This design was run with a modified .lib file in place of the original IHP SG13G2 PDK's. Gate delays, capacitances and power were changed (see the excerpt below), so these are not the results of the original IHP SG13G2. The PDK's .lef, .gds and wire RC files are unchanged.

==> config.mk <==
export PLATFORM = ihp-sg13g2
export DESIGN_NAME = program_loader
export DESIGN_NICKNAME = d
export VERILOG_FILES = /design/src/rtl/cpu8_pkg.sv /design/src/rtl/program_loader.sv
export SDC_FILE = /design/constraint.sdc
export NUM_CORES = 1
export LEC_CHECK = 0
export ABC_AREA = 1
export ABC_CLOCK_PERIOD_IN_PS = 6000
export BUFFER_PORTS_ARGS = -buffer_cell sg13g2_buf_2
export CAP_MARGIN = 20
export CORE_MARGIN = 17
export CORE_UTILIZATION = 30
export CTS_CLUSTER_DIAMETER = 150
export DETAILED_ROUTE_END_ITERATION = 10
export GPL_TIMING_DRIVEN = 0
export LIB_FILES = /design/modified/sg13g2_stdcell_typ_1p20V_25C.lib
export PLACE_DENSITY = 0.51
export SYNTH_ARGS = -nofsm -noshare
export SYNTH_HDL_FRONTEND = slang
export SYNTH_SLANG_ARGS = --single-unit
export TNS_END_PERCENT = 1
==> constraint.sdc <==
create_clock -name Clk -period 6 [get_ports Clk]
set_input_delay 1.8 -clock Clk [delete_from_list [all_inputs] [get_ports Clk]]
set_output_delay 1.8 -clock Clk [all_outputs]
set_load 0.05 [all_outputs]
==> src/rtl/cpu8_pkg.sv <==
// Shared definitions for the cpu8 instruction image: field widths, slot packing and
// loader state encoding.
package cpu8_pkg;

    localparam int unsigned DEPTH  = 32;
    localparam int unsigned PTR_W  = 5;
    localparam int unsigned OPC_W  = 3;
    localparam int unsigned ADDR_W = 5;
    localparam int unsigned WORD_W = OPC_W + ADDR_W;
    localparam int unsigned IMG_W  = DEPTH * WORD_W;

    localparam logic [1:0] ST_IDLE = 2'd0;
    localparam logic [1:0] ST_LOAD = 2'd1;
    localparam logic [1:0] ST_DONE = 2'd2;

    // Instruction_Memory slices each slot exactly as this packs it
    function automatic logic [WORD_W-1:0] pack_ins(input logic [OPC_W-1:0]  opc,
                                                   input logic [ADDR_W-1:0] addr);
        return {addr, opc};
    endfunction

endpackage

==> src/rtl/program_loader.sv <==
// Streams (opcode, address) beats into the packed instruction image and holds the CPU
// while a load is in progress.
module program_loader
    import cpu8_pkg::*;
(
    input  logic                  Clk,
    input  logic                  Reset,
    input  logic                  Start,
    input  logic                  Clear,
    input  logic [PTR_W-1:0]      Base,
    input  logic                  In_valid,
    output logic                  In_ready,
    input  logic [OPC_W-1:0]      In_opcode,
    input  logic [ADDR_W-1:0]     In_address,
    input  logic                  In_last,
    output logic [IMG_W-1:0]      Mem_ins,
    output logic                  Cpu_hold,
    output logic [PTR_W:0]        Load_count,
    output logic                  Done,
    output logic                  Overflow_err
);

    localparam logic [PTR_W:0] LAST_COUNT = (PTR_W+1)'(DEPTH - 1);

    logic [1:0]       state_q, state_d;
    logic [PTR_W-1:0] wr_ptr_q, wr_ptr_d;
    logic [PTR_W:0]   load_count_q, load_count_d;
    logic             done_q, done_d;
    logic             cpu_hold_q, cpu_hold_d;
    logic             overflow_q, overflow_d;
    logic [IMG_W-1:0] mem_q, mem_d;
    logic             in_ready_c;

    assign in_ready_c = (state_q == ST_LOAD);

    // Next-state and datapath update
    always_comb begin
        state_d      = state_q;
        wr_ptr_d     = wr_ptr_q;
        load_count_d = load_count_q;
        done_d       = done_q;
        cpu_hold_d   = cpu_hold_q;
        overflow_d   = overflow_q;
        mem_d        = mem_q;

        case (state_q)
            ST_IDLE, ST_DONE: begin
                if (Start) begin
                    state_d      = ST_LOAD;
                    wr_ptr_d     = Base;
                    load_count_d = '0;
                    done_d       = 1'b0;
                    overflow_d   = 1'b0;
                    cpu_hold_d   = 1'b1;
                    if (Clear) begin
                        mem_d = '0;
                    end
                end
            end
            ST_LOAD: begin
                if (In_valid) begin
                    mem_d[{wr_ptr_q, 3'b000} +: WORD_W] = pack_ins(In_opcode, In_address);
                    wr_ptr_d     = wr_ptr_q + 1'b1;
                    load_count_d = load_count_q + 1'b1;
                    // A full image without In_last still ends the load, flagged as overflow
                    if (In_last || (load_count_q == LAST_COUNT)) begin
                        state_d    = ST_DONE;
                        done_d     = 1'b1;
                        cpu_hold_d = 1'b0;
                        overflow_d = ~In_last;
                    end
                end
            end
            default: begin
                state_d = ST_IDLE;
            end
        endcase
    end

    always_ff @(posedge Clk or posedge Reset) begin
        if (Reset) begin
            state_q      <= ST_IDLE;
            wr_ptr_q     <= '0;
            load_count_q <= '0;
            done_q       <= 1'b0;
            cpu_hold_q   <= 1'b0;
            overflow_q   <= 1'b0;
            mem_q        <= '0;
        end else begin
            state_q      <= state_d;
            wr_ptr_q     <= wr_ptr_d;
            load_count_q <= load_count_d;
            done_q       <= done_d;
            cpu_hold_q   <= cpu_hold_d;
            overflow_q   <= overflow_d;
            mem_q        <= mem_d;
        end
    end

    assign In_ready     = in_ready_c;
    assign Mem_ins      = mem_q;
    assign Cpu_hold     = cpu_hold_q;
    assign Load_count   = load_count_q;
    assign Done         = done_q;
    assign Overflow_err = overflow_q;

endmodule

==> ihp-sg13g2_excerpts/config.mk <==
# Excerpt of ihp-sg13g2/config.mk
# A value set with ?= is a default, which the design's own settings replace.
export DONT_USE_CELLS += \
sg13g2_lgcp_1 \
sg13g2_sighold \
sg13g2_slgcp_1 \
sg13g2_dfrbp_2
export MIN_ROUTING_LAYER    ?= Metal2
export MAX_ROUTING_LAYER    ?= Metal5
==> ihp-sg13g2_excerpts/tech.lef <==
# Excerpt of ihp-sg13g2/lef/sg13g2_tech.lef
LAYER Metal1
  TYPE ROUTING ;
  DIRECTION HORIZONTAL ;
  PITCH 0.42 ;
  WIDTH 0.16 ;
END Metal1
LAYER Metal2
  TYPE ROUTING ;
  DIRECTION VERTICAL ;
  PITCH 0.48 ;
  WIDTH 0.20 ;
END Metal2
LAYER Metal3
  TYPE ROUTING ;
  DIRECTION HORIZONTAL ;
  PITCH 0.42 ;
  WIDTH 0.20 ;
END Metal3
LAYER Metal4
  TYPE ROUTING ;
  DIRECTION VERTICAL ;
  PITCH 0.48 ;
  WIDTH 0.20 ;
END Metal4
LAYER Metal5
  TYPE ROUTING ;
  DIRECTION HORIZONTAL ;
  PITCH 0.42 ;
  WIDTH 0.20 ;
END Metal5
# Excerpt of ihp-sg13g2/lef/sg13g2_stdcell.lef
SITE CoreSite
  CLASS CORE ;
  SIZE 0.48 BY 3.78 ;
END CoreSite
==> ihp-sg13g2_excerpts/setRC.tcl <==
# Excerpt of ihp-sg13g2/setRC.tcl
# Resistance in kohm and capacitance in pF, per um of wire. Final timing uses extracted values instead.
set_layer_rc -layer Metal2 -resistance 2.53519E-03 -capacitance 1.69121E-04
set_layer_rc -layer Metal3 -resistance 1.54329E-03 -capacitance 1.82832E-04
set_layer_rc -layer Metal4 -resistance 6.31424E-04 -capacitance 1.66454E-04
set_layer_rc -layer Metal5 -resistance 6.84051E-04 -capacitance 8.57431E-05
set_wire_rc -signal -resistance 2.07259E-03 -capacitance 1.73072E-04
set_wire_rc -clock -resistance 2.48603E-03 -capacitance 1.44812E-04
==> ihp-sg13g2_excerpts/modified/cells.lib <==
/* modified .lib: these are not the original PDK's values */
/* An excerpt, not the whole library; the values are the modified ones that the flow read. Cells:
   for some kinds of gate, the type with the most total area after synthesis (run 1). Some cells of
   the worst setup path after layout (run 1) are included. Some of that path's arcs have their delay
   table, with only the index points near the path's slews and loads. Further tables are examples,
   with their first few index points only. Other cells, attributes and tables are omitted. */
/* /design/modified/sg13g2_stdcell_typ_1p20V_25C.lib (modified) */
library (sg13g2_stdcell_typ_1p20V_25C) {
  delay_model : table_lookup;
  capacitive_load_unit (1,pf);
  leakage_power_unit : "1pW";
  time_unit : "1ns";
  voltage_unit : "1V";
  nom_voltage : 1.2;
  power_lut_template (POWER_7x7ds1) {
    variable_1 : input_transition_time;
    variable_2 : total_output_net_capacitance;
  }
  lu_table_template (TIMING_DELAY_7x7ds1) {
    variable_1 : input_net_transition;
    variable_2 : total_output_net_capacitance;
  }
  power_lut_template (passive_POWER_7x1ds1) {
    variable_1 : input_transition_time;
  }
  cell (sg13g2_a21oi_1) {
    area : 9.072;
    cell_leakage_power : 261.008;
    pin (Y) {
      direction : "output";
      function : "!((A1*A2)+B1)";
      max_capacitance : 0.3;
      timing () {
        related_pin : "A1";
        timing_sense : negative_unate;
        timing_type : combinational;
        cell_rise (TIMING_DELAY_7x7ds1) {
          index_1 ("0.0186, 0.0966, 0.174");
          index_2 ("0.001, 0.0234, 0.039");
          values ( \
            "0.03659, 0.139388, 0.209614", \
            "0.0566653, 0.164706, 0.235263", \
            "0.0676545, 0.185993, 0.257447" \
          );
        }
      }
    }
    pin (A1) {
      direction : "input";
      capacitance : 0.00301392;
      rise_capacitance : 0.00298592;
      fall_capacitance : 0.00304192;
    }
    pin (A2) {
      direction : "input";
      capacitance : 0.00304949;
      rise_capacitance : 0.00309582;
      fall_capacitance : 0.00300316;
    }
    pin (B1) {
      direction : "input";
      capacitance : 0.00287829;
      rise_capacitance : 0.0029488;
      fall_capacitance : 0.00280779;
    }
  }
  cell (sg13g2_buf_16) {
    area : 45.36;
    pin (X) {
      direction : "output";
      function : "A";
      max_capacitance : 4.8;
      timing () {
        related_pin : "A";
        timing_sense : positive_unate;
        timing_type : combinational;
        cell_fall (TIMING_DELAY_7x7ds1) {
          index_1 ("0.0186, 0.0966");
          index_2 ("0.001, 0.3744");
          values ( \
            "0.0568106, 0.116604", \
            "0.0901413, 0.151099" \
          );
        }
      }
    }
    pin (A) {
      direction : "input";
      capacitance : 0.0196074;
      rise_capacitance : 0.0199362;
      fall_capacitance : 0.0192786;
    }
  }
  cell (sg13g2_buf_8) {
    area : 23.5872;
    cell_leakage_power : 1676.31;
    pin (X) {
      direction : "output";
      function : "A";
      max_capacitance : 2.4;
    }
    pin (A) {
      direction : "input";
      capacitance : 0.00985065;
      rise_capacitance : 0.0100152;
      fall_capacitance : 0.00968613;
    }
  }
  cell (sg13g2_dfrbpq_1) {
    area : 48.9888;
    cell_leakage_power : 806.615;
    pin (Q) {
      direction : "output";
      function : "IQ";
      max_capacitance : 0.3;
      timing () {
        related_pin : "CLK";
        timing_sense : non_unate;
        timing_type : rising_edge;
        cell_rise (TIMING_DELAY_7x7ds1) {
          index_1 ("0.0186, 0.0966");
          index_2 ("0.001, 0.0234, 0.039");
          values ( \
            "0.129739, 0.183891, 0.219844", \
            "0.160923, 0.215553, 0.251601" \
          );
        }
      }
    }
    pin (CLK) {
      direction : "input";
      capacitance : 0.00299125;
      rise_capacitance : 0.0032069;
      fall_capacitance : 0.00273967;
      internal_power () {
        rise_power (passive_POWER_7x1ds1) {
          index_1 ("0.0186, 0.0966");
          values ( \
            "0.0154655, 0.0149247" \
          );
        }
      }
    }
    pin (D) {
      direction : "input";
      capacitance : 0.00153319;
      rise_capacitance : 0.00152229;
      fall_capacitance : 0.0015441;
    }
    pin (RESET_B) {
      direction : "input";
      capacitance : 0.00549359;
      rise_capacitance : 0.00550432;
      fall_capacitance : 0.00548465;
    }
    ff (IQ,IQN) {
      clear : "RESET_B'";
      clocked_on : "CLK";
      next_state : "D";
    }
  }
  cell (sg13g2_inv_1) {
    area : 5.4432;
    cell_leakage_power : 95.1348;
    pin (Y) {
      direction : "output";
      function : "!(A)";
      max_capacitance : 0.3;
      timing () {
        related_pin : "A";
        timing_sense : negative_unate;
        timing_type : combinational;
        cell_fall (TIMING_DELAY_7x7ds1) {
          index_1 ("0.0186, 0.0966");
          index_2 ("0.001, 0.0234");
          values ( \
            "0.0141175, 0.0512252", \
            "0.0281758, 0.0836735" \
          );
        }
      }
    }
    pin (A) {
      direction : "input";
      capacitance : 0.00338359;
      rise_capacitance : 0.00344466;
      fall_capacitance : 0.00332254;
    }
  }
  cell (sg13g2_nand2_1) {
    area : 7.2576;
    cell_leakage_power : 128.368;
    pin (Y) {
      direction : "output";
      function : "!(A*B)";
      max_capacitance : 0.3;
      timing () {
        related_pin : "B";
        timing_sense : negative_unate;
        timing_type : combinational;
        cell_fall (TIMING_DELAY_7x7ds1) {
          index_1 ("0.0966, 0.174, 0.3294");
          index_2 ("0.001, 0.0234, 0.039");
          values ( \
            "0.0382044, 0.105638, 0.146898", \
            "0.0473416, 0.12567, 0.168961", \
            "0.0590932, 0.158455, 0.207164" \
          );
        }
      }
      internal_power () {
        related_pin : "B";
        rise_power (POWER_7x7ds1) {
          index_1 ("0.0186, 0.0966, 0.174");
          index_2 ("0.001, 0.0234");
          values ( \
            "0.00201406, 0.00216639", \
            "0.00185655, 0.00202584", \
            "0.00197667, 0.00196217" \
          );
        }
      }
    }
    pin (A) {
      direction : "input";
      capacitance : 0.00337654;
      rise_capacitance : 0.00342534;
      fall_capacitance : 0.00332774;
    }
    pin (B) {
      direction : "input";
      capacitance : 0.0034844;
      rise_capacitance : 0.00362236;
      fall_capacitance : 0.00334643;
    }
  }
  cell (sg13g2_nor2_1) {
    area : 7.2576;
    cell_leakage_power : 171.652;
    pin (Y) {
      direction : "output";
      function : "!(A+B)";
      max_capacitance : 0.3;
      internal_power () {
        related_pin : "B";
        rise_power (POWER_7x7ds1) {
          index_1 ("0.0186, 0.0966");
          index_2 ("0.001, 0.0234");
          values ( \
            "0.00285555, 0.00338965", \
            "0.00274891, 0.00306585" \
          );
        }
      }
    }
    pin (A) {
      direction : "input";
      capacitance : 0.00291905;
      rise_capacitance : 0.00289169;
      fall_capacitance : 0.00294641;
    }
    pin (B) {
      direction : "input";
      capacitance : 0.0028023;
      rise_capacitance : 0.00287306;
      fall_capacitance : 0.00273153;
    }
  }
  cell (sg13g2_nor2_2) {
    area : 10.8864;
    pin (Y) {
      direction : "output";
      function : "!(A+B)";
      max_capacitance : 0.3;
      timing () {
        related_pin : "B";
        timing_sense : negative_unate;
        timing_type : combinational;
        cell_rise (TIMING_DELAY_7x7ds1) {
          index_1 ("0.0966, 0.174, 0.3294");
          index_2 ("0.001, 0.0234, 0.039");
          values ( \
            "0.0268241, 0.0692858, 0.093561", \
            "0.0323159, 0.0840388, 0.110461", \
            "0.039932, 0.106598, 0.138677" \
          );
        }
        cell_fall (TIMING_DELAY_7x7ds1) {
          index_1 ("0.0186, 0.0966");
          index_2 ("0.001, 0.0234");
          values ( \
            "0.0102737, 0.0247574", \
            "0.0200893, 0.0452659" \
          );
        }
      }
    }
    pin (A) {
      direction : "input";
      capacitance : 0.00557119;
      rise_capacitance : 0.0055273;
      fall_capacitance : 0.00561508;
    }
    pin (B) {
      direction : "input";
      capacitance : 0.00538015;
      rise_capacitance : 0.00552108;
      fall_capacitance : 0.00523921;
    }
  }
  cell (sg13g2_o21ai_1) {
    area : 9.072;
    cell_leakage_power : 249.481;
    pin (Y) {
      direction : "output";
      function : "!((A1+A2)*B1)";
      max_capacitance : 0.3;
      timing () {
        related_pin : "A1";
        timing_sense : negative_unate;
        timing_type : combinational;
        cell_rise (TIMING_DELAY_7x7ds1) {
          index_1 ("0.0186, 0.0966");
          index_2 ("0.001, 0.0234, 0.039");
          values ( \
            "0.0407733, 0.136412, 0.2019", \
            "0.0581625, 0.15618, 0.22184" \
          );
        }
      }
    }
    pin (A1) {
      direction : "input";
      capacitance : 0.00330412;
      rise_capacitance : 0.0033949;
      fall_capacitance : 0.00321334;
    }
    pin (A2) {
      direction : "input";
      capacitance : 0.00327379;
      rise_capacitance : 0.00345699;
      fall_capacitance : 0.00309059;
    }
    pin (B1) {
      direction : "input";
      capacitance : 0.00314544;
      rise_capacitance : 0.00323363;
      fall_capacitance : 0.00305725;
    }
  }
}
The following results are with the modified .lib, not the original.
# Use of the excerpt's cells after synthesis (run 1)
[synth_cells_by_type] cell="dfrbpq_1" count=272 total_area_um2=13325.0
[synth_cells_by_type] cell="nand2_1" count=632 total_area_um2=4586.8
[synth_cells_by_type] cell="nor2_1" count=191 total_area_um2=1386.2
[synth_cells_by_type] cell="inv_1" count=126 total_area_um2=685.8
[synth_cells_by_type] cell="buf_8" count=19 total_area_um2=448.2
[synth_cells_by_type] cell="o21ai_1" count=45 total_area_um2=408.2
[synth_cells_by_type] cell="a21oi_1" count=24 total_area_um2=217.7
[synth_cells_by_type] cell="nor2_2" count=16 total_area_um2=174.2
[synth_cells_by_type] cell="buf_16" count=1 total_area_um2=45.4
[synth_cells_by_type] cell="types not in the excerpt (17)" count=340 total_area_um2=3267.5
[synth_cells_by_type] cell="total" count=1666 total_area_um2=24545.0

# Slew, load and delay along the final worst setup path (run 1)
# Extracted parasitics: loads include the wires, and delays are computed at the effective capacitance, not at the whole load.
[layout_launch] path_kind="in2reg" port_arrival_ns=1.8000
[layout_path_arcs] cell="buf_2" arc="A to X" edge_in_out="rise to rise" wire_delay_in_ns=0.0000 in_slew_ns=0.0001 fanout=1 output_load_pF=0.0116 arc_delay_ns=0.0569
[layout_path_arcs] cell="inv_1" arc="A to Y" edge_in_out="rise to fall" wire_delay_in_ns=0.0002 in_slew_ns=0.0301 fanout=2 output_load_pF=0.0104 arc_delay_ns=0.0328
[layout_path_arcs] cell="nor3_2" arc="C to Y" edge_in_out="fall to rise" wire_delay_in_ns=0.0001 in_slew_ns=0.0277 fanout=3 output_load_pF=0.0197 arc_delay_ns=0.0696
[layout_path_arcs] cell="nor2_2" arc="B to Y" edge_in_out="rise to fall" wire_delay_in_ns=0.0001 in_slew_ns=0.0797 fanout=1 output_load_pF=0.0113 arc_delay_ns=0.0284
[layout_path_arcs] cell="buf_8" arc="A to X" edge_in_out="fall to fall" wire_delay_in_ns=0.0002 in_slew_ns=0.0200 fanout=2 output_load_pF=0.0149 arc_delay_ns=0.0617
[layout_path_arcs] cell="buf_1" arc="A to X" edge_in_out="fall to fall" wire_delay_in_ns=0.0001 in_slew_ns=0.0190 fanout=8 output_load_pF=0.0418 arc_delay_ns=0.1338
[layout_path_arcs] cell="nor2_2" arc="B to Y" edge_in_out="fall to rise" wire_delay_in_ns=0.0008 in_slew_ns=0.1207 fanout=1 output_load_pF=0.0109 arc_delay_ns=0.0485
[layout_path_arcs] cell="buf_8" arc="A to X" edge_in_out="rise to rise" wire_delay_in_ns=0.0001 in_slew_ns=0.0396 fanout=8 output_load_pF=0.0726 arc_delay_ns=0.0838
[layout_path_arcs] cell="inv_8" arc="A to Y" edge_in_out="rise to fall" wire_delay_in_ns=0.0021 in_slew_ns=0.0437 fanout=3 output_load_pF=0.0292 arc_delay_ns=0.0218
[layout_path_arcs] cell="buf_16" arc="A to X" edge_in_out="fall to fall" wire_delay_in_ns=0.0003 in_slew_ns=0.0148 fanout=3 output_load_pF=0.0282 arc_delay_ns=0.0594
[layout_path_arcs] cell="buf_1" arc="A to X" edge_in_out="fall to fall" wire_delay_in_ns=0.0002 in_slew_ns=0.0189 fanout=8 output_load_pF=0.0707 arc_delay_ns=0.1909
[layout_path_arcs] cell="nor3_2" arc="A to Y" edge_in_out="fall to rise" wire_delay_in_ns=0.0008 in_slew_ns=0.1998 fanout=7 output_load_pF=0.0510 arc_delay_ns=0.1803
[layout_path_arcs] cell="buf_8" arc="A to X" edge_in_out="rise to rise" wire_delay_in_ns=0.0016 in_slew_ns=0.1794 fanout=3 output_load_pF=0.0126 arc_delay_ns=0.1118
[layout_path_arcs] cell="buf_1" arc="A to X" edge_in_out="rise to rise" wire_delay_in_ns=0.0000 in_slew_ns=0.0250 fanout=8 output_load_pF=0.0442 arc_delay_ns=0.1581
[layout_path_arcs] cell="nand2_1" arc="B to Y" edge_in_out="rise to fall" wire_delay_in_ns=0.0009 in_slew_ns=0.1664 fanout=1 output_load_pF=0.0056 arc_delay_ns=0.0624
[layout_path_arcs] cell="nand2_1" arc="B to Y" edge_in_out="fall to rise" wire_delay_in_ns=0.0001 in_slew_ns=0.0378 fanout=1 output_load_pF=0.0051 arc_delay_ns=0.0289
[layout_path_end] arrival_time_ns=3.1368 required_time_ns=6.1562 path_slack_ns=3.0194

The following results are with the modified .lib, not the original.
==> qor_table.md, run 1 <==
| Quantity | This run |
|:---|:---|
| Combined global-route utilization of all metal layers | 0.0922 |
| DR WL/cell | 34.5 um |
| Clock tree buffer depth | 3 |
| Tightest slew margin relative to the limit | 0.813 |
| Launching element of the worst setup path | In_valid |
| Number of buffers inserted by hold repair at cts | 0 |
| Count of buffers added by post-CTS timing repair for setup | 0 |
| Average cell area after synthesis | 14.7 um2 |
| Launch point of the worst reg-to-reg path | wr_ptr_q[2] |
| Unrepaired setup endpoints after global routing | false |
| Arrival time at the worst endpoint | 3.14 ns |
| Initial antenna violation count | 0 |
| Resized cells post-CTS | 0 |
| Clock latency reported for the late side of the worst-skew pair | 0.26 ns |
| Netlist cell types | 26 |
| Post-synth top area cell | sg13g2_dfrbpq_1 |
| Final Instance Area | 30300 um2 |
| Number of search-and-repair iterations in the first detailed-routing pass | 5 |
| Pwr dens | 248 nW/um2 |
| Transition time at the pin with the least slew margin | 0.469 ns |
| Number of pins exceeding their max-slew limit in the final report | 0 |
| Netlist area before placement | 24500 um2 |
| Total via count after detailed routing | 12200 |
| Wire length on Metal4 | 1600 um |
| Class of the tightest hold or removal check | flip-flop to flip-flop |
| Final worst clock skew | 0.00599 ns |
| Share of the cycle needed by the critical path after routing | 0.497 |
| Number of H-tree levels | 3 |
| Cts bufs inserted | 43 |
| Maximum single-stage delay on the critical path | 0.19 ns |
| Setup-failing EPs final | 0 |
| Count of standard-cell rows | 75 |
| NumNets Final | 2140 |
| Worst-case register-to-register setup slack | 4.16 ns |
| Number of failing hold endpoints at the final stage | 0 |
| RePlAce Congestion | 0.519 |
| Count of mapped cells out of synthesis | 1666 |
| DRC violation count after routing | 0 |
| Total placed instance area | 28000 um2 |
| Quantity of I/O buffers inserted on ports | 284 |
| Crit-path slowest cell | sg13g2_buf_1 |
| Highest net fanout along the worst path | 8 |
| Nets in the synthesized netlist | 1685 |
| Core Box Area | 81000 um2 |
| Remaining antenna violation count after routing | 0 |
| Final standard cell count with taps included and fillers excluded | 2125 |
| Flip-flop and latch count after synthesis | 272 |
| Max Clk Rate | 336 MHz |
| Portion of the post-synthesis area used by sequential elements | 0.543 |
| Dpl hpwl | 58800 um |
| Ports placed on the boundary | 285 |
| TritonCTS clock tree | built |
| Via/cell ratio | 5.72 |
| Data required, critical path | 6.16 ns |
| Number of global-route vias before repair | 12800 |
| Initial Utilization | 0.303 |
| Largest net degree at the start of global routing | 9 |
| Max-capacitance violation count | 0 |
| Worst-case hold slack | 0.216 ns |
| Start point of the worst hold path | Mem_ins[76] |
| Area overhead of the layout relative to synthesis | 23.3% |
| WL final | 73300 um |
| Time the final worst path needs with I/O delays and setup | 2.98 ns |
| Aggregate global routing overflow | 0 |
| Worst IR drop on VDD | 0.00698 V |
| DIE WIDTH | 320 um |
| Power consumption | 7.51 mW |
| Critical path start-end classification | input port to flip-flop |
| CP Cell Sequence | buf_2, inv_1, nor3_2, nor2_2, buf_8, buf_1, nor2_2, buf_8, inv_8, buf_16, buf_1, nor3_2, buf_8, buf_1, nand2_1, nand2_1 |
| Element type at the critical path end | flip-flop |
| Share of post-route cells with drive strength above 1 | 0.209 |
| Max-fanout violation count | 0 |
| Placed insts | 2076 |
| Clock transition at the registers of the reported paths | 0.02 ns |
| Summed negative setup slack over all endpoints | 0 ns |
| Count of antenna diodes in the layout | 0 |
| Drt first-iter violations | 572 |
| Global-route wire length before repair | 104000 um |
| Area share of the leading cell type in the synthesized netlist | 0.543 |
| Wl on Metal2 | 37200 um |
| Type of origin of the critical path | input port |
| Taps Inserted | 0 |
| Vert. Die Dim | 320 um |
| Cell at the root of the clock tree | sg13g2_buf_16 |
| Static leakage | 7730 nW |
| Metal3 Wirelength | 34500 um |
| Top cells by area, synth | sg13g2_dfrbpq_1 (54%), sg13g2_nand2_1 (19%), sg13g2_nor2_1 (5.6%) |
| Yosys warns | 1 |
| Number of clock sinks | 272 |
| Die area | 102000 um2 |
| Status | finished clean |
==> worst paths after layout <==
check,to,cells past startpoint
hold / removal,Mem_ins[76],2
min in group asynchronous,wr_ptr_q[1],3
setup / recovery,Mem_ins[200],16
max in group asynchronous,Mem_ins[61],6
hold reg to reg,Mem_ins[76],2
setup reg to reg,Mem_ins[144],16
==> where the power goes <==
group	switching (mW)	total [mW]	internal (mW)
logic	1.46	2.00	0.547
clock network	0.634	1.66	1.02
registers	0.0690	3.84	3.77
total	2.16	7.51	5.34
==> cell families after synthesis <==
| kind of cell | synth area share |
|---|---|
| buffers and inverters | 0.0745 |
| DFF | 0.543 |
| and+or+nand+nor | 0.355 |
| AOI/OAI and AO/OA | 0.0277 |
==> worst max-delay path: cells and delay by family <==
kind                   cells  cell delay, ns
buffers and inverters     10            0.90
and+or+nand+nor            6            0.42
==> registers in the layout (all words and copies together) (netlist names) <==
signal,flops
Cpu_hold,1
Done,1
Load_count,6
Mem_ins,256
Overflow_err,1
state_q,2
wr_ptr_q,5
==> stage by stage <==
stage	setup slack (ns)	utilization
after floorplan	0.597	-
after global placement	-1.11	0.335
after detailed placement	2.75	0.346
after CTS	3.02	0.374
after global routing	2.95	0.374
final	3.02	0.374
==> layout make-up <==
| cell class | instances | area, um2 |
|---|---|---|
| inverter | 139 | 798 |
| clock buffer | 49 | 2220 |
| fill | 5311 | 50700 |
| timing repair buffer | 410 | 3490 |
| buffer | 72 | 1030 |
| multi-input combinational | 1183 | 9390 |
| sequential | 272 | 13300 |
==> Yosys cell counts (all sizes together) <==
| library cell | count |
|---|---|
| inv | 139 |
| nand2 | 644 |
| dfrbpq | 272 |
| nor4 | 1 |
| nor2 | 207 |
| nand3 | 52 |
| nor3 | 85 |
| buf | 72 |
| nor2b | 92 |
| a21oi | 24 |
| nand4 | 1 |
| o21ai | 45 |
| nand2b | 27 |
| a22oi | 5 |
==> layout by cell type (no fill, tap or decap) <==
cell type / count
sg13g2_nand2b_2: 1
sg13g2_buf_1: 141
sg13g2_inv_1: 126
sg13g2_nor2_2: 16
sg13g2_buf_4: 17
sg13g2_a21oi_1: 24
sg13g2_nand3_1: 52
sg13g2_nand2_2: 12
sg13g2_nor2b_2: 1
sg13g2_nor2b_1: 91
sg13g2_nor3_1: 74
sg13g2_nand2_1: 632
sg13g2_inv_4: 2
sg13g2_nand4_1: 1
sg13g2_inv_2: 10
sg13g2_buf_16: 50
sg13g2_inv_8: 1
sg13g2_nor3_2: 11
sg13g2_a22oi_1: 5
sg13g2_dfrbpq_1: 272
sg13g2_nor2_1: 191
sg13g2_nand2b_1: 26
sg13g2_buf_8: 19
sg13g2_o21ai_1: 45
sg13g2_buf_2: 304
sg13g2_nor4_1: 1
==> metal layers <==
metal,GRT usage,vias to the layer above,share of wire
Metal4,0.000747,0,0.022
Metal2,0.217,5703,0.51
Metal3,0.156,191,0.47
Metal5,0,-,0
Metal1,-,6259,-
(Power assumes the default switching activity.)
==> run 2: changes to the inputs <==
- ABC_AREA: 1 -> 0
- ABC_CLOCK_PERIOD_IN_PS: 6000 -> 2800
- clock period: 6 -> 2.8 ns (I/O delays scaled with it)
The following results are with the modified .lib, not the original.
==> run 2 against run 1 <==
Net effect: register-to-register slack got worse by 2.9 ns; clock skew is 0.0083 ns higher; sequential cell count unchanged; worst hold slack barely moved; die area shrank 8.5%; critical endpoint is now In_ready; largest power group unchanged.
==> qor_table.md, run 2 <==
| Quantity | This run | Change |
|:---|:---|:---|
| Number of failing hold endpoints at the final stage | 0 | unchanged |
| Core Box Area | 72900 um2 | -9.9% |
| Final Instance Area | 27600 um2 | -8.8% |
| Ports placed on the boundary | 285 | unchanged |
| WL final | 67300 um | -8.2% |
| Sequential fraction of design power | 0.550 | +0.038 |
| Cts bufs inserted | 43 | unchanged |
| Maximum single-stage delay on the critical path | 0.21 ns | +0.02 ns |
| Number of buffers inserted by hold repair at cts | 0 | unchanged |
| Commonest cells in the synthesized netlist | sg13g2_dfrbpq_1 (272), sg13g2_o21ai_1 (235), sg13g2_a21o_1 (141) |  |
| Top cells by area, synth | sg13g2_dfrbpq_1 (60%), sg13g2_o21ai_1 (9.6%), sg13g2_a21o_1 (8.1%) |  |
| Class of the tightest hold or removal check | flip-flop to flip-flop |  |
| Share of the cycle needed by the critical path after routing | 0.878 |  |
| Largest net degree at the start of global routing | 9 | unchanged |
| Count of buffers added by post-CTS timing repair for setup | 0 | unchanged |
| DR WL/cell | 41.2 um | +20% |
| RePlAce Congestion | 0.554 | +6.7% |
| TritonCTS clock tree | built |  |
| Combined global-route utilization of all metal layers | 0.0924 | +0.000176 |
| Combinational cell fraction of total power | 0.241 | -0.026 |
| Pwr dens | 575 nW/um2 | +130% |
| Critical path start-end classification | flip-flop to output pin |  |
| Number of global-route vias before repair | 11200 | -12% |
| Global-route wire length before repair | 95700 um | -8.4% |
| Net switching fraction of the power | 0.272 | -0.0150 |
| Via/cell ratio | 6.42 | +12% |
| DIE WIDTH | 306 um | -4.3% |
| Resized cells post-CTS | 0 | unchanged |
| Area share of the leading cell type in the synthesized netlist | 0.600 | +0.0568 |
| Static leakage | 7030 nW | -9.0% |
| Clock transition at the registers of the reported paths | 0.02 ns | about the same |
| Max-capacitance violation count | 0 | unchanged |
| Cell at the root of the clock tree | sg13g2_buf_8 |  |
| Time the final worst path needs with I/O delays and setup | 2.46 ns |  |
| Taps Inserted | 0 | unchanged |
| Top library cells by usage in the layout, fill and taps aside | sg13g2_buf_2 (352), sg13g2_dfrbpq_1 (272), sg13g2_o21ai_1 (235) |  |
| Start point of the worst hold path | Mem_ins[83] |  |
| Most common cell after layout, fill and taps aside | sg13g2_buf_2 |  |
| NetSw | 4.32 mW | +100% |
| Reg-to-reg critical path endpoint | Mem_ins[0] |  |
| Number of clock sinks | 272 | unchanged |
| DRC violation count after routing | 0 | unchanged |
| Area overhead of the layout relative to synthesis | 24.2% |  |
| Worst IR drop on VDD | 0.00554 V | -21% |
| Number of pins exceeding their max-slew limit in the final report | 0 | unchanged |
| Count of mapped cells out of synthesis | 1189 | -29% |
| Flip-flop cell with the highest count after synthesis | sg13g2_dfrbpq_1 |  |
| Clock latency reported for the late side of the worst-skew pair | 0.31 ns | +0.05 ns |
| Count of standard-cell rows | 71 | -5.3% |
| Number of buffer and inverter instances along the worst setup path | 8 | -2 |
| Clock Power Share | 0.209 | -0.012 |
| Flip-flop and latch count after synthesis | 272 | unchanged |
| Data required, critical path | 1.96 ns | -4.20 ns |
| Clock tree buffer depth | 3 | unchanged |
| Max Clk Rate | 407 MHz |  |
| Transition time at the pin with the least slew margin | 0.394 ns | -0.0750 ns |
| Final worst clock skew | 0.0143 ns | +0.00827 ns |
| Family with the most delay on the worst path | buffers and inverters |  |
| Worst setup endpoint | In_ready |  |
| Drt first-iter violations | 580 | +1.4% |
| WP depth | 9 | -7 |
| Fillers | 4633 | -13% |
| Count of antenna diodes in the layout | 0 | unchanged |
| Yosys warns | 1 | unchanged |
| Count leader, synth | sg13g2_dfrbpq_1 |  |
| Vert. Die Dim | 306 um | -4.3% |
| Remaining antenna violation count after routing | 0 | unchanged |
| Sequential cell area | 13300 um2 | unchanged |
| Average cell area after synthesis | 18.7 um2 | +27% |
| Netlist area before placement | 22200 um2 | -9.5% |
| Summed negative setup slack over all endpoints | 0 ns | unchanged |
| Launching element of the worst setup path | state_q[0] |  |
| Launch point of the worst reg-to-reg path | state_q[0] |  |
| Aggregate global routing overflow | 0 | unchanged |
| Worst-case hold slack | 0.217 ns | +0.000242 ns |
| Total placed instance area | 25600 um2 | -8.8% |
| Quantity of I/O buffers inserted on ports | 276 | -2.8% |
| Unrepaired setup endpoints after global routing | false |  |
| Tightest slew margin relative to the limit | 0.843 | +0.0299 |
| Minimum setup slack in the final design | 0.341 ns | -2.68 ns |
| Highest net fanout along the worst path | 8 | unchanged |
| Flip-flop count of the largest register after layout | 256 | unchanged |
| Dpl hpwl | 52100 um | -11% |
| Crit-path slowest cell | sg13g2_buf_1 |  |
| Initial antenna violation count | 0 | unchanged |
| Portion of the post-synthesis area used by sequential elements | 0.600 | +0.0568 |
| Pre-CTS worst setup slack | 0.402 ns | -2.35 ns |
| Initial Utilization | 0.305 | +0.00161 |
| Setup-failing EPs final | 0 | unchanged |
| NumNets Final | 1646 | -23% |
| Total via count after detailed routing | 10500 | -14% |
| CP Cell Sequence | nand2b_1, buf_4, buf_1, inv_4, buf_1, buf_2, buf_1, buf_2, buf_2 |  |
| Nets in the synthesized netlist | 1208 | -28% |
| Number of search-and-repair iterations in the first detailed-routing pass | 5 | unchanged |
| Cell internal power dissipation | 11.5 mW | +120% |
| Type of origin of the critical path | flip-flop |  |
| Length in cells of the worst reg-to-reg path | 11 | -5 |
| Combined area of the multi-input logic cells | 7140 um2 | -24% |
| Number of H-tree levels | 3 | unchanged |
| Status | finished clean |  |
| Element type at the critical path end | output pin |  |
| Die area | 93700 um2 | -8.5% |
| Final design utilization | 0.379 | +0.00485 |
| Share of post-route cells with drive strength above 1 | 0.275 | +0.0657 |
| Worst-case register-to-register setup slack | 1.23 ns | -2.93 ns |
| Arrival time at the worst endpoint | 1.62 ns | -1.52 ns |
| Netlist cell types | 32 | +23% |
| Max-fanout violation count | 0 | unchanged |
| Post-synth top area cell | sg13g2_dfrbpq_1 |  |
[run 2: cell count changes in the layout (fill, tap and decap cells not counted), moves of 48 or more]
cell	delta
sg13g2_inv_1	-48
sg13g2_o21ai_1	+190
sg13g2_nor3_1	-60
sg13g2_nand2_1	-599
sg13g2_nor2_1	-92
sg13g2_buf_2	+48
sg13g2_a21o_1	+141
sg13g2_nor2b_1	-80
[run 2: cells by family after synthesis]
family | count (synthesis) | share of synthesized area
AO/OA/AOI/OAI | 413 | 0.193
buffers and inverters | 207 | 0.0791
flip-flops | 272 | 0.600
multiplexers | 25 | 0.0204
AND/OR/NAND/NOR | 272 | 0.108
[run 2: worst min-delay path by stage]
| stage | endpoint | slack, ns | cells past startpoint |
|---|---|---|---|
| finish | Mem_ins[83] | 0.22 | 2 |
| global route | Mem_ins[89] | 0.23 | 2 |
| CTS | Mem_ins[75] | 0.22 | 2 |
| detailed placement | Mem_ins[75] | 0.21 | 2 |
| global placement | Mem_ins[96] | 0.21 | 2 |
| floorplan | state_q[1] | 0.27 | 2 |
[run 2: layout make-up]
class	count	area share
plain buffers	127	0.0477
clock buffers	49	0.0734
inverters	80	0.0160
multi-input cells	710	0.259
flip-flops and latches	272	0.483
repair buffers	393	0.121
[run 2: power by group through the flow]
stage	Combinational (mW)	Sequential [mW]	Clock (mW)
6_report	3.83	8.72	3.31
5_1_grt	4.12	8.76	3.48
4_1_cts	3.84	8.72	3.34
3_5_place_dp	3.83	8.77	0
3_3_place_gp	3.63	8.82	0
2_1_floorplan	1.66	9.56	0
[run 2: per-layer routing]
metal | vias to the layer above | track usage | wire, um
Metal2 | 5144 | 0.212 | 33100
Metal4 | 2 | 0.00118 | 1490
Metal1 | 5130 | - | -
Metal3 | 194 | 0.161 | 32600
Metal5 | - | 0 | 12
[run 2: worst reg2reg max path, stage delays in order, from the launching register on]
cell and delay, ns:
sg13g2_dfrbpq_1 0.19, sg13g2_nand2b_1 0.05, sg13g2_buf_4 0.07, sg13g2_buf_1 0.16, sg13g2_inv_4 0.05, sg13g2_buf_1 0.15, sg13g2_buf_2 0.13, sg13g2_buf_1 0.21
sg13g2_buf_2 0.15, sg13g2_buf_1 0.17, sg13g2_nand4_1 0.10, sg13g2_o21ai_1 0.03
[run 2: stage by stage]
step,power (mW),std cells
6_report,15.9,1631
3_5_place_dp,12.6,1582
5_1_grt,16.4,1631
2_1_floorplan,11.2,1189
4_1_cts,15.9,1631
3_3_place_gp,12.4,1465
==> run 3: changes to the inputs <==
- CORE_ASPECT_RATIO: not set -> 0.6
- CORE_UTILIZATION: 30 -> 55
- PLACE_DENSITY: 0.51 -> 0.84
The following results are with the modified .lib, not the original.
==> run 3 against run 2 <==
Net effect: non-clock buffer count unchanged; cell area unchanged; sequential power about the same; largest power group unchanged.
==> qor_table.md, run 3 (synthesis results as in run 2) <==
| Quantity | This run | Change |
|:---|:---|:---|
| Number of failing hold endpoints at the final stage | 0 | unchanged |
| Element type at the critical path end | output pin |  |
| Type of origin of the critical path | flip-flop |  |
| Ports placed on the boundary | 285 | unchanged |
| Transition time at the pin with the least slew margin | 0.348 ns | -0.0464 ns |
| Count of buffers added by post-CTS timing repair for setup | 0 | unchanged |
| Drt first-iter violations | 1068 | +84% |
| Launch point of the worst reg-to-reg path | state_q[0] |  |
| Max-fanout violation count | 0 | unchanged |
| Most common cell after layout, fill and taps aside | sg13g2_buf_2 |  |
| Clock tree buffer depth | 3 | unchanged |
| Number of search-and-repair iterations in the first detailed-routing pass | 5 | unchanged |
| Number of pins exceeding their max-slew limit in the final report | 0 | unchanged |
| Number of H-tree levels | 3 | unchanged |
| Minimum setup slack in the final design | 0.320 ns | -0.0213 ns |
| Resized cells post-CTS | 0 | unchanged |
| Taps Inserted | 0 | unchanged |
| Wl on Metal2 | 27700 um | -16% |
| Worst-case hold slack | 0.219 ns | +0.00252 ns |
| Count of cells along the worst hold path | 2 | unchanged |
| Core Box Area | 39200 um2 | -46% |
| Cell internal power dissipation | 11.5 mW | about the same |
| Max-capacitance violation count | 0 | unchanged |
| Worst-case register-to-register setup slack | 1.10 ns | -0.13 ns |
| Count of standard-cell rows | 40 | -44% |
| Area overhead of the layout relative to synthesis | 24.2% | unchanged |
| Flip-flop count of the largest register after layout | 256 | unchanged |
| WL final | 60200 um | -10% |
| Reg-to-reg critical path endpoint | Mem_ins[78] |  |
| Aggregate global routing overflow | 0 | unchanged |
| Count of antenna diodes in the layout | 0 | unchanged |
| Critical path start-end classification | flip-flop to output pin |  |
| Number of buffers inserted by hold repair at cts | 0 | unchanged |
| Total via count after detailed routing | 10800 | +3.2% |
| Combinational cell fraction of total power | 0.242 | about the same |
| Placed insts | 1582 | unchanged |
| DIE WIDTH | 293 um | -4.1% |
| Data required, critical path | 1.96 ns | about the same |
| Net switching fraction of the power | 0.270 | -0.00283 |
| Unrepaired setup endpoints after global routing | false |  |
| Cell at the root of the clock tree | sg13g2_buf_8 |  |
| Clock Power Share | 0.206 | -0.003 |
| Global-route wire length before repair | 88100 um | -7.9% |
| Largest net degree at the start of global routing | 9 | unchanged |
| DR WL/cell | 36.9 um | -10% |
| Dpl hpwl | 47100 um | -9.6% |
| NumNets Final | 1646 | unchanged |
| NetSw | 4.26 mW | -1.4% |
| Wire length on Metal4 | 2590 um | +74% |
| Share of post-route cells with drive strength above 1 | 0.275 | unchanged |
| Die area | 55700 um2 | -41% |
| Cts bufs inserted | 43 | unchanged |
| Share of the cycle needed by the critical path after routing | 0.886 | +0.00762 |
| Number of global-route vias before repair | 11100 | -1.3% |
| Final standard cell count with taps included and fillers excluded | 1631 | unchanged |
| Pre-CTS worst setup slack | 0.493 ns | +0.0919 ns |
| Capture endpoint of the worst hold path | Mem_ins[109] |  |
| Combined global-route utilization of all metal layers | 0.137 | +0.0448 |
| Power consumption | 15.8 mW | -0.41% |
| Time the final worst path needs with I/O delays and setup | 2.48 ns | +0.0213 ns |
| RePlAce Congestion | 0.540 | -2.5% |
| Top library cells by usage in the layout, fill and taps aside | sg13g2_buf_2 (352), sg13g2_dfrbpq_1 (272), sg13g2_o21ai_1 (235) |  |
| Vert. Die Dim | 190 um | -38% |
| Metal3 Wirelength | 29400 um | -9.9% |
| Tightest slew margin relative to the limit | 0.861 | +0.0185 |
| Number of clock sinks | 272 | unchanged |
| Class of the tightest hold or removal check | flip-flop to flip-flop |  |
| Worst IR drop on VDD | 0.0179 V | +220% |
| Initial Utilization | 0.567 | +0.262 |
| Max Clk Rate | 403 MHz | -0.86% |
| Initial antenna violation count | 0 | unchanged |
| Setup-failing EPs final | 0 | unchanged |
| Top Layer Used | Metal5 |  |
| TritonCTS clock tree | built |  |
| Length in cells of the worst reg-to-reg path | 13 | +2 |
| Summed negative setup slack over all endpoints | 0 ns | unchanged |
| Arrival time at the worst endpoint | 1.64 ns | +0.02 ns |
| Status | finished clean |  |
| DRC violation count after routing | 0 | unchanged |
| Final worst clock skew | 0.00666 ns | -0.00760 ns |
| Quantity of I/O buffers inserted on ports | 276 | unchanged |
| Pwr dens | 572 nW/um2 | -0.41% |
| Sequential fraction of design power | 0.552 | +0.002 |
| Clock transition at the registers of the reported paths | 0.02 ns | about the same |
| Clock latency reported for the late side of the worst-skew pair | 0.28 ns | -0.03 ns |
| Static leakage | 2120 nW | -70% |
| Via/cell ratio | 6.62 | +3.2% |
| Highest net fanout along the worst path | 8 | unchanged |
| Start point of the worst hold path | Mem_ins[109] |  |
| Remaining antenna violation count after routing | 0 | unchanged |
[run 3: cell counts in the layout (fill, tap and decap cells not counted)]
No cell type changed its count.
[run 3: power groups by stage]
stage	sequential [mW]	clock, mW	combinational (mW)
3_3_place_gp	8.79	0	3.46
3_5_place_dp	8.77	0	3.72
2_1_floorplan	9.56	0	1.66
6_report	8.72	3.25	3.82
4_1_cts	8.71	3.24	3.74
5_1_grt	8.75	3.37	4.01
[run 3: worst max-delay path, stage by stage, from the launching register on]
cell and delay (ns):
sg13g2_dfrbpq_1 0.19, sg13g2_nand2b_1 0.05, sg13g2_buf_4 0.08, sg13g2_buf_1 0.17, sg13g2_inv_4 0.05, sg13g2_buf_1 0.18, sg13g2_buf_2 0.14, sg13g2_buf_1 0.20
sg13g2_buf_2 0.15, sg13g2_buf_2 0.16
[run 3: layer usage]
metal / track usage / vias up
Metal4: 0.00398 / 44
Metal2: 0.302 / 5176
Metal3: 0.245 / 458
Metal1: - / 5122
Metal5: 0.00217 / -
[run 3: stage by stage]
step | util | area, um2
global placement | 0.631 | 24700
CTS | 0.704 | 27600
finish | 0.704 | 27600
floorplan | - | 22200
global route | 0.704 | 27600
detailed placement | 0.653 | 25600
[run 3: worst max path at each step]
stage | from | endpoint | slack [ns] | depth (start not counted)
6_report | state_q[0] | In_ready | 0.32 | 9
4_1_cts | state_q[0] | In_ready | 0.32 | 9
3_5_place_dp | In_valid | Mem_ins[192] | 0.49 | 12
2_1_floorplan | Reset | Cpu_hold | 0.05 | 1
5_1_grt | state_q[0] | In_ready | 0.23 | 9
3_3_place_gp | Reset | Mem_ins[236] | -0.71 | 2
[run 3: cell type report]
class | instances | area [um2]
repair buffers | 393 | 3350
fillers | 1726 | 11600
clock buffers | 49 | 2030
multi-input cells | 710 | 7140
inverters | 80 | 443
flip-flops and latches | 272 | 13300
plain buffers | 127 | 1320
